## src/rtl/instr_sequencer.sv

```systemverilog
// Program store and sequencer: steps a host-loaded program and broadcasts
// core opcodes, handling jump / counted loop / end internally.
module instr_sequencer #(
    parameter int PROG_DEPTH = 32,
    parameter int ADDR_WIDTH = 5
) (
    input  logic                  clk,
    input  logic                  reset,
    input  logic                  prog_we,
    input  logic [ADDR_WIDTH-1:0] prog_addr,
    input  logic [15:0]           prog_data,
    input  logic                  start,
    input  logic                  hold,
    output logic [15:0]           opcode,
    output logic                  execute,
    output logic                  busy,
    output logic                  done,
    output logic [ADDR_WIDTH-1:0] pc
);

    typedef enum logic {
        IDLE,
        RUN
    } state_t;

    state_t                state;
    logic [15:0]           mem [PROG_DEPTH];
    logic [15:0]           instr;
    logic [7:0]            loop_cnt;
    logic [ADDR_WIDTH-1:0] pc_next;
    logic [ADDR_WIDTH-1:0] tgt;
    logic                  is_ctrl;

    assign instr   = mem[pc];
    assign pc_next = pc + 1'b1;
    assign tgt     = instr[ADDR_WIDTH-1:0];
    assign is_ctrl = (instr[15:14] == 2'b10);

    // Program words survive reset; only an idle sequencer accepts writes.
    always_ff @(posedge clk) begin
        if (prog_we && state == IDLE)
            mem[prog_addr] <= prog_data;
    end

    always_ff @(posedge clk) begin
        if (reset) begin
            state    <= IDLE;
            pc       <= '0;
            opcode   <= '0;
            execute  <= 1'b0;
            busy     <= 1'b0;
            done     <= 1'b0;
            loop_cnt <= '0;
        end else begin
            done <= 1'b0;
            unique case (state)
                IDLE: begin
                    execute <= 1'b0;
                    if (start) begin
                        state <= RUN;
                        busy  <= 1'b1;
                        pc    <= '0;
                    end
                end
                RUN: begin
                    if (hold) begin
                        execute <= 1'b0;
                    end else if (!is_ctrl) begin
                        opcode  <= instr;
                        execute <= 1'b1;
                        pc      <= pc_next;
                    end else begin
                        // Control words are a bubble; opcode keeps its value.
                        execute <= 1'b0;
                        unique case (instr[13:12])
                            2'b00: pc <= tgt;
                            2'b01: begin
                                loop_cnt <= instr[7:0];
                                pc       <= pc_next;
                            end
                            2'b10: begin
                                if (loop_cnt != 8'd0) begin
                                    loop_cnt <= loop_cnt - 8'd1;
                                    pc       <= tgt;
                                end else begin
                                    pc <= pc_next;
                                end
                            end
                            2'b11: begin
                                state <= IDLE;
                                busy  <= 1'b0;
                                done  <= 1'b1;
                                pc    <= '0;
                            end
                        endcase
                    end
                end
            endcase
        end
    end

endmodule

```

## config.mk

```make
export PLATFORM = ihp-sg13g2
export DESIGN_NAME = instr_sequencer
export DESIGN_NICKNAME = d
export VERILOG_FILES = /design/src/rtl/instr_sequencer.sv
export SDC_FILE = /design/constraint.sdc
export NUM_CORES = 1
export LEC_CHECK = 0
export BUFFER_PORTS_ARGS = -buffer_cell sg13g2_buf_1
export CORE_ASPECT_RATIO = 1.75
export CORE_MARGIN = 22
export CORE_UTILIZATION = 55
export CTS_CLUSTER_SIZE = 7
export DETAILED_ROUTE_END_ITERATION = 12
export PLACE_DENSITY = 0.85
export SLEW_MARGIN = 10
export SYNTH_ARGS = -nofsm -noshare
export SYNTH_HDL_FRONTEND = slang
export SYNTH_SLANG_ARGS = --single-unit
```

## constraint.sdc

```tcl
create_clock -name clk -period 1.7 [get_ports clk]
set_input_delay 0.17 -clock clk [delete_from_list [all_inputs] [get_ports clk]]
set_output_delay 0.17 -clock clk [all_outputs]
set_load 0.02 [all_outputs]
```

==> summary by stage, run 1 <==
Global routing
After global routing the overflow that remains totals 0. The number of antenna violations at the first check in global routing is 0. Global routing used 11.1% of the available tracks across all layers. The via count of the first global-routing pass is 17,508. Entering global routing, the biggest net connects 17 pins. The wire length of the first global-routing pass is 142 mm.

Synth
Synthesis inferred 550 register bits. A synthesized cell averages 26.7 um2. The area of the mapped netlist is 47,200 um2.

For this run, the number of Yosys warnings is 1. The share of synthesized area in the top cell type comes to 57.1%. The sequential share of the synthesized area is 57.1%.

Synthesis instantiated 34 different standard cells from the library. The post-synthesis cell type with the largest combined area is sg13g2_dfrbpq_1. By area the synthesized netlist is led by sg13g2_dfrbpq_1, sg13g2_mux2_1, sg13g2_mux4_1, sg13g2_buf_1, sg13g2_buf_2.

The count of mapped cells out of synthesis is 1,765.

Timing
The actual transition at the worst max-transition pin is 0.377 ns. The maximum clock skew at final layout is 0.0171 ns. Setup violations remaining at the end of the flow were counted as 36.

The maximum clock frequency is 470 MHz. The count of final hold-check violations is 0. The max-fanout violation count was 1.

In the finished design, the share of the clock period the worst path needs comes to 125%. In the post-route analysis, the smallest setup slack over all paths is -0.430 ns. The max-slew violation count is 0. Setup repair after global routing could not meet its margin everywhere. The worst pin sits at a relative slew slack of 85.0%. The shortest clock period the worst path allows after layout is 2.13 ns.

Floorplan
The die outline width is 265 um. The total die area is 115,000 um2. 50 I/O pins were placed. The die is 432 um tall. The tap cell instance count is 0.

In this run the core area contains 102 standard-cell rows. Once the floorplan was initialized, standard cells occupied 55.3% of the core. The area of the core region is 85,300 um2.

Clock tree
Clock tree synthesis found a total of 550 sinks. TritonCTS built the clock tree. After clock tree synthesis, the clock-pin slew on the worst setup and hold paths is 0.02 ns. For the worst-skew pair, the clock arrives at the later sink with an insertion delay of 0.33 ns. The number of clock buffers added by TritonCTS is 96. The maximum clock path buffer count is 3. The clock root buffer is sg13g2_buf_16. The post-cts hold buffer count is 0. The H-tree depth is 4.

Hold path
The path class of the tightest hold or removal check is in2reg. The count of cells along the worst hold path is 3. The path with the worst hold slack has its endpoint at state. The worst hold path begins at start.

Detailed routing
After detailed routing, the average wire length per cell comes to 38.3 um. After detailed routing, the number of remaining DRC violations is 0. The number of DRC markers in iteration 0 is 1,327. After detailed routing, the total wire length is 99.2 mm. The number of vias in the routed layout is 17,347. The number of nets still failing antenna checks after routing is 0. The number of iterations in the first detailed-routing pass is 5.

In the routed layout, each cell is associated on average with a via count of 6.69.

Cells and area
Leaving out fill and tap cells, the most frequent cells in the layout are sg13g2_mux2_1, sg13g2_tiehi, sg13g2_dfrbpq_1. The finished cells cover 58,600 um2. The fraction of the core area covered by cells at the end of the flow is 68.7%.

The final antenna diode count is 0. The number of nets in the layout is 2,620. The count of placed standard cells in the final layout, fillers left out is 2,594. Relative to the synthesized area, the layout overhead comes to 24.2%. Cells with a size suffix above 1 make up 13.1% of the layout. The library cell used most frequently in the layout, excluding fill and tap cells, is sg13g2_mux2_1.

Power and ir drop
Dividing total power by cell area gives a power density of 625 nW/um2. IR analysis of the VDD net gives a maximum drop of 0.00787 V. The overall power consumption is 0.0366 W. In this run the static leakage power is 2200 nW.

Critical path
The element type at the critical path start is a flip-flop. In this run the worst path has a maximum fanout of 7. For flop-to-flop paths, the worst setup slack is -0.43 ns.

For the worst flop-to-flop path, the logic depth is 13. Data on the critical path arrives at its endpoint at 2.33 ns. The critical path is of the reg2reg type.

At the worst endpoint, the required time is 1.90 ns. The endpoint type of the worst setup path is a flip-flop.

Placed design
The worst slack after detailed placement is -0.505 ns. At the end of routability-driven placement, the weighted congestion stood at 0.492. Buffers placed on the I/O ports in this run total 49.

The detailed-placement wirelength estimate is 70.8 mm. Counting tap cells, the placed design contains a total of 2,478 instances. Once placement finished, the instance area stood at 53,400 um2.

Flow run
Across the run, the number of max-cap violations was 0.

Status
The flow ran to the end, but the final reports show violations. The final reports fail on fanout limit, setup timing.
-- sequential cells by signal (all words and copies together) (netlist names), named ones only --
signal / cells
busy: 1
execute: 1
pc: 5
state: 1
loop_cnt: 8
opcode: 16
done: 1
mem: 512
-- synthesized netlist by cell type --
| library cell | count |
|---|---|
| sg13g2_buf_4 | 26 |
| sg13g2_nand2b_2 | 2 |
| sg13g2_dfrbpq_1 | 550 |
| sg13g2_nand2_2 | 1 |
| sg13g2_nor2_2 | 2 |
| sg13g2_or3_1 | 2 |
| sg13g2_nor2b_1 | 22 |
| sg13g2_mux4_1 | 128 |
| sg13g2_and3_1 | 2 |
| sg13g2_mux2_1 | 578 |
| sg13g2_buf_16 | 4 |
| sg13g2_nor3_1 | 42 |
| sg13g2_nor2b_2 | 1 |
| sg13g2_nand4_1 | 7 |
| sg13g2_nor4_1 | 7 |
| sg13g2_nand3b_1 | 7 |
| sg13g2_and2_1 | 6 |
| sg13g2_a22oi_1 | 10 |
| sg13g2_a21oi_1 | 14 |
| sg13g2_buf_1 | 111 |
| sg13g2_nor3_2 | 2 |
| sg13g2_buf_8 | 14 |
| sg13g2_or2_1 | 4 |
| sg13g2_inv_1 | 4 |
| sg13g2_nor2_1 | 66 |
| sg13g2_nor4_2 | 2 |
| sg13g2_nand3_1 | 19 |
| sg13g2_or4_1 | 4 |
| sg13g2_a21o_1 | 2 |
| sg13g2_tiehi | 1 |
| sg13g2_nand2_1 | 22 |
| sg13g2_o21ai_1 | 27 |
| sg13g2_buf_2 | 55 |
| sg13g2_nand2b_1 | 21 |
-- worst max-delay path by stage --
stage,start,to,slack [ns],depth (start not counted)
finish,flip-flop,flip-flop,-0.43,13
detailed placement,flip-flop,flip-flop,-0.50,13
floorplan,flip-flop,opcode[10],0.05,11
CTS,flip-flop,flip-flop,-0.34,13
global placement,flip-flop,flip-flop,-0.46,12
global route,flip-flop,flip-flop,-0.49,13
-- power breakdown --
| group | total [W] | internal (W) | switching [W] |
|---|---|---|---|
| Clock | 0.0123 | 0.00832 | 0.00402 |
| Combinational | 0.00324 | 0.00191 | 0.00133 |
| Sequential | 0.0211 | 0.0203 | 0.000801 |
-- what timing repair did --
item,CTS,global route
setup buffers,14,6
gates resized for setup,58,44
setup endpoints to repair,38,54
pin swaps,28,12
-- critical path, stage by stage (launching register included) --
cell and delay, ns:
sg13g2_dfrbpq_2 0.21, sg13g2_buf_8 0.09, sg13g2_buf_16 0.07, sg13g2_mux2_1 0.17
sg13g2_mux4_1 0.22, sg13g2_a22oi_1 0.17, sg13g2_nand3_1 0.29, sg13g2_buf_4 0.18
sg13g2_nor3_2 0.10, sg13g2_nand3b_1 0.12, sg13g2_buf_2 0.10, sg13g2_a21oi_2 0.06
sg13g2_o21ai_1 0.11, sg13g2_buf_2 0.11
-- routing by layer --
metal	vias up	GRT usage (%)	part of all wire, %	wire, um
Metal1	8111	-	-	-
Metal2	8436	31.7	58	57300
Metal3	788	13.5	34	34200
Metal4	12	1.23	7.8	7740
Metal5	-	0	0.034	34
-- stage by stage --
| stage | TNS, ns | hold slack, ns |
|---|---|---|
| after floorplan | 0 | 0.281 |
| after global placement | -7.72 | 0.290 |
| after detailed placement | -12.31 | 0.299 |
| after CTS | -5.56 | 0.0162 |
| after global routing | -11.71 | -0.00946 |
| final | -9.66 | 0.0771 |
-- cell type report --
type / count / area [um2]
Timing Repair Buffer: 392 / 4970
Clock buffer: 98 / 4420
Tie cell: 550 / 3990
Multi-Input combinational cell: 1000 / 18300
Inverter: 4 / 21.8
Sequential cell: 550 / 27000
Fill cell: 3292 / 26700
-- cells by family after synthesis --
kind of cell,Yosys count,synth area share [%]
buffers and inverters,214,4.69
multiplexers,706,32.5
flip-flops,550,57.1
AND/OR/NAND/NOR,241,4.60
other,1,0.0154
AO/OA/AOI/OAI,53,1.07
Note: power is estimated with default switching activity, not from simulation.
==> run 2, diff against run 1 <==
--- a/config.mk
+++ b/config.mk
@@ -8,10 +8,10 @@
 export BUFFER_PORTS_ARGS = -buffer_cell sg13g2_buf_1
 export CORE_ASPECT_RATIO = 1.75
 export CORE_MARGIN = 22
-export CORE_UTILIZATION = 55
+export CORE_UTILIZATION = 45
 export CTS_CLUSTER_SIZE = 7
 export DETAILED_ROUTE_END_ITERATION = 12
-export PLACE_DENSITY = 0.85
+export PLACE_DENSITY = 0.72
 export SLEW_MARGIN = 10
 export SYNTH_ARGS = -nofsm -noshare
 export SYNTH_HDL_FRONTEND = slang
==> run 2 against run 1 <==
  * Critical path type unchanged
  * Routed wire length fell by 4.9%
  * Maximum frequency rose by 14%
  * Clock skew fell by 0.0028 ns
  * The flow still finishes with violations (fanout limit, setup timing)
  * First-iteration DRC count fell by 32%
==> summary by stage, run 2 (synthesis results as in run 1) <==
Critical path
The kind of cell with the highest combined delay along the critical path is simple AND/OR/NAND/NOR gates. The maximum fanout encountered on the critical timing path came to 8 (+1). The data arrival time of the critical path was 2.08 ns (-0.25 ns). The worst setup path category is reg2reg.

The delay contributed by the slowest stage of the critical path is 0.23 ns (-0.06 ns). The buffer and inverter count on the worst path is 6 (+1). Among all stages on the critical path, the largest delay is contributed by sg13g2_nor4_2. Traced cell by cell, the critical path runs through buf_8 > buf_16 > nand2b_1 > buf_4 > nor2_1 > nor4_2 > nor4_2 > buf_8 > buf_8 > nor2_2 > nor4_2 > buf_1 > a22oi_1 > nand3_1. The worst setup path is captured at a flip-flop. The element type at the critical path start is a flip-flop. The required time of the critical path is 1.90 ns (about the same).

Clock tree
The insertion delay to the later sink of the worst-skew pair is 0.33 ns (about the same). The number of buffers inserted during clock tree synthesis is 96 (unchanged). The H-tree depth came to 4 (unchanged). The number of clock sinks seen by CTS was 550 (unchanged). TritonCTS built the clock tree. The clock root buffer is sg13g2_buf_16. The maximum clock path buffer count is 3 (unchanged). The clock edge transition at the registers on the reported setup and hold paths is 0.02 ns (about the same).

Power and ir drop
The highest ir drop seen on vdd came to 0.0169 V (+110%). The standby leakage power was 3330 nW (+51%). The power density relative to cell area came to 620 nW/um2 (-0.82%).

Detailed routing
The length of routed wiring on Metal2 is 55.7 mm (-2.7%). The Metal3 wirelength from detailed routing is 34.5 mm (+0.70%). The number of DRC markers in iteration 0 is 907 (-32%). The detailed-route wire length was 94.4 mm (-4.9%). The number of nets still failing antenna checks after routing came to 0 (unchanged). The post-detailed-route DRC marker count was 0 (unchanged). The detailed-routed wire length on Metal4 is 4.20 mm (-46%). The number of vias per cell was 6.23 (-6.8%). The number of vias in the routed layout is 16,312 (-6.0%). The average routed wire per standard cell was 36.1 um (-5.7%). The number of iterations in the first detailed-routing pass is 5 (unchanged).

Cells and area
The final antenna diode count came to 0 (unchanged). The fraction of the core area covered by cells at the end of the flow is 56.5% (-12 points). The largest registers in the layout are mem: 512 flops, opcode: 16 flops, loop_cnt: 8 flops.

The top cell types in the final layout, fill and taps aside, are sg13g2_mux2_1, sg13g2_tiehi, sg13g2_dfrbpq_1. Ranked by flip-flop count, first place goes to mem. The filler cell count in the final layout is 5,009 (+52%). The number of nets in the layout is 2,643 (+0.88%). The number of flip-flops in the largest register is 512 (unchanged). The share of post-route cells with drive strength above 1 came to 14.4% (+1.3 points).

The count of placed standard cells in the final layout, fillers left out is 2,617 (+0.89%). The most common cell after layout, fill and taps aside is sg13g2_mux2_1. Compared with the post-synthesis result, the final layout area differs by 24.8%.

Timing
The setup slack of the critical path after layout is -0.174 ns (+0.255 ns). The max-slew violation count is 0 (unchanged). The post-route setup TNS is -5.12 ns (+4.54 ns). The share of the clock period used by the worst path after layout is 110% (-15 points).

The max-fanout violation count came to 1 (unchanged). Setup repair after global routing could not meet its margin everywhere. The maximum clock frequency is 534 MHz (+14%).

The count of final hold-check violations is 0 (unchanged). The maximum clock skew at final layout is 0.0143 ns (-0.00284 ns). The relative slew slack came to 83.8% (-1.2 points). The final number of setup-violating endpoints came to 82 (+130%). The actual transition at the worst max-transition pin was 0.407 ns (+0.0304 ns). The shortest clock period the worst path allows after layout is 1.87 ns (-0.255 ns).

Placed design
The worst slack after detailed placement is -0.225 ns (+0.279 ns). The total instance count after detailed placement is 2,482 (+0.16%). The last weighted congestion value of the routability-driven placer is 0.480 (-2.4%).

The number of I/O port buffers came to 49 (unchanged). The detailed-placement wirelength estimate is 71.2 mm (+0.47%).

Floorplan
The effective utilization at floorplan is 45.2% (-10 points). The die outline width came to 289 um (+8.8%). The height of the die is 472 um (+9.5%).

The area of the core region is 104,000 um2 (+22%). The top-level port count was 50 (unchanged). The total die area is 136,000 um2 (+19%). The number of rows in the core area came to 113 (+11%). The tap cell instance count is 0 (unchanged).

Global routing
The global route total overflow is 0 (unchanged). The number of antenna violations at the first check in global routing was 0 (unchanged). The wire length of the first global-routing pass is 139 mm (-2.3%). The largest net degree at the start of global routing is 17 (unchanged). The via count of the first global-routing pass is 17,374 (-0.77%). The global-route total usage across every layer is 9.03% (-2.1 points).

Hold path
The min-delay analysis places its worst path in the category in2reg.

Status
The final reports fail on fanout limit, setup timing. The run finished, with violations left.

Flow run
The max-capacitance violation count is 0 (unchanged).
[run 2: cell count changes in the layout (fill, tap and decap cells not counted), moves of 3 or more]
| cell | previous run | this run |
|---|---|---|
| sg13g2_nor4_2 | 2 | 5 |
| sg13g2_mux2_2 | 6 | 3 |
| sg13g2_nor2_2 | 12 | 17 |
| sg13g2_buf_2 | 56 | 76 |
| sg13g2_nor3_2 | 23 | 29 |
| sg13g2_nor3_1 | 21 | 15 |
| sg13g2_mux2_1 | 572 | 575 |
| sg13g2_nor2_1 | 56 | 51 |
| sg13g2_buf_4 | 28 | 38 |
| sg13g2_nor4_1 | 7 | 4 |
| sg13g2_buf_8 | 87 | 78 |
[run 2: worst paths after layout]
path               from         end  slack, ns  depth (start not counted)
max           flip-flop   flip-flop      -0.17                         14
min               start       state       0.08                          3
max reg2reg   flip-flop   flip-flop      -0.17                         14
min reg2reg  opcode[15]  opcode[15]       0.30                          2
[run 2: area by class of cell]
class,count,area (um2),area share [%]
clock buffers,98,4420,7.51
tie cells,550,3990,6.77
multi-input cells,1000,18400,31.2
flip-flops and latches,550,26900,45.7
inverters,4,23.6,0.0400
repair buffers,415,5150,8.74
[run 2: where the power goes]
part           total [W]  internal [W]  switching [W]
clock network     0.0123       0.00832        0.00402
registers         0.0210        0.0203       0.000744
logic            0.00316       0.00192        0.00124
total             0.0365        0.0305        0.00601
[run 2: metal layers]
layer | share of wire (%) | global-route usage, %
Metal2 | 59 | 25.2
Metal3 | 37 | 11.7
Metal4 | 4.4 | 0.843
Metal5 | 0 | 0
[run 2: metrics by stage]
stage               area [um2]  hold WS, ns  power [W]
floorplan                51200        0.281     0.0231
detailed placement       53400        0.305     0.0241
CTS                      58700       0.0138     0.0365
global placement         53400        0.299     0.0239
finish                   58900       0.0829     0.0365
global route             58900      0.00287     0.0375
[run 2: repair_timing]
| action | CTS | global route |
|---|---|---|
| endpoints found under the setup margin | 63 | 371 |
| gates resized for setup | 107 | 33 |
| setup buffers | 33 | 8 |
| hold buffers | 1 | 0 |
| hold endpoints to repair | 3 | 0 |
| pin swaps | 50 | 29 |
[run 2: tightest hold or removal path, cell delays in order]
cell           delay (ns)
sg13g2_buf_1         0.07
sg13g2_nor2_1        0.08
sg13g2_nor3_2        0.06
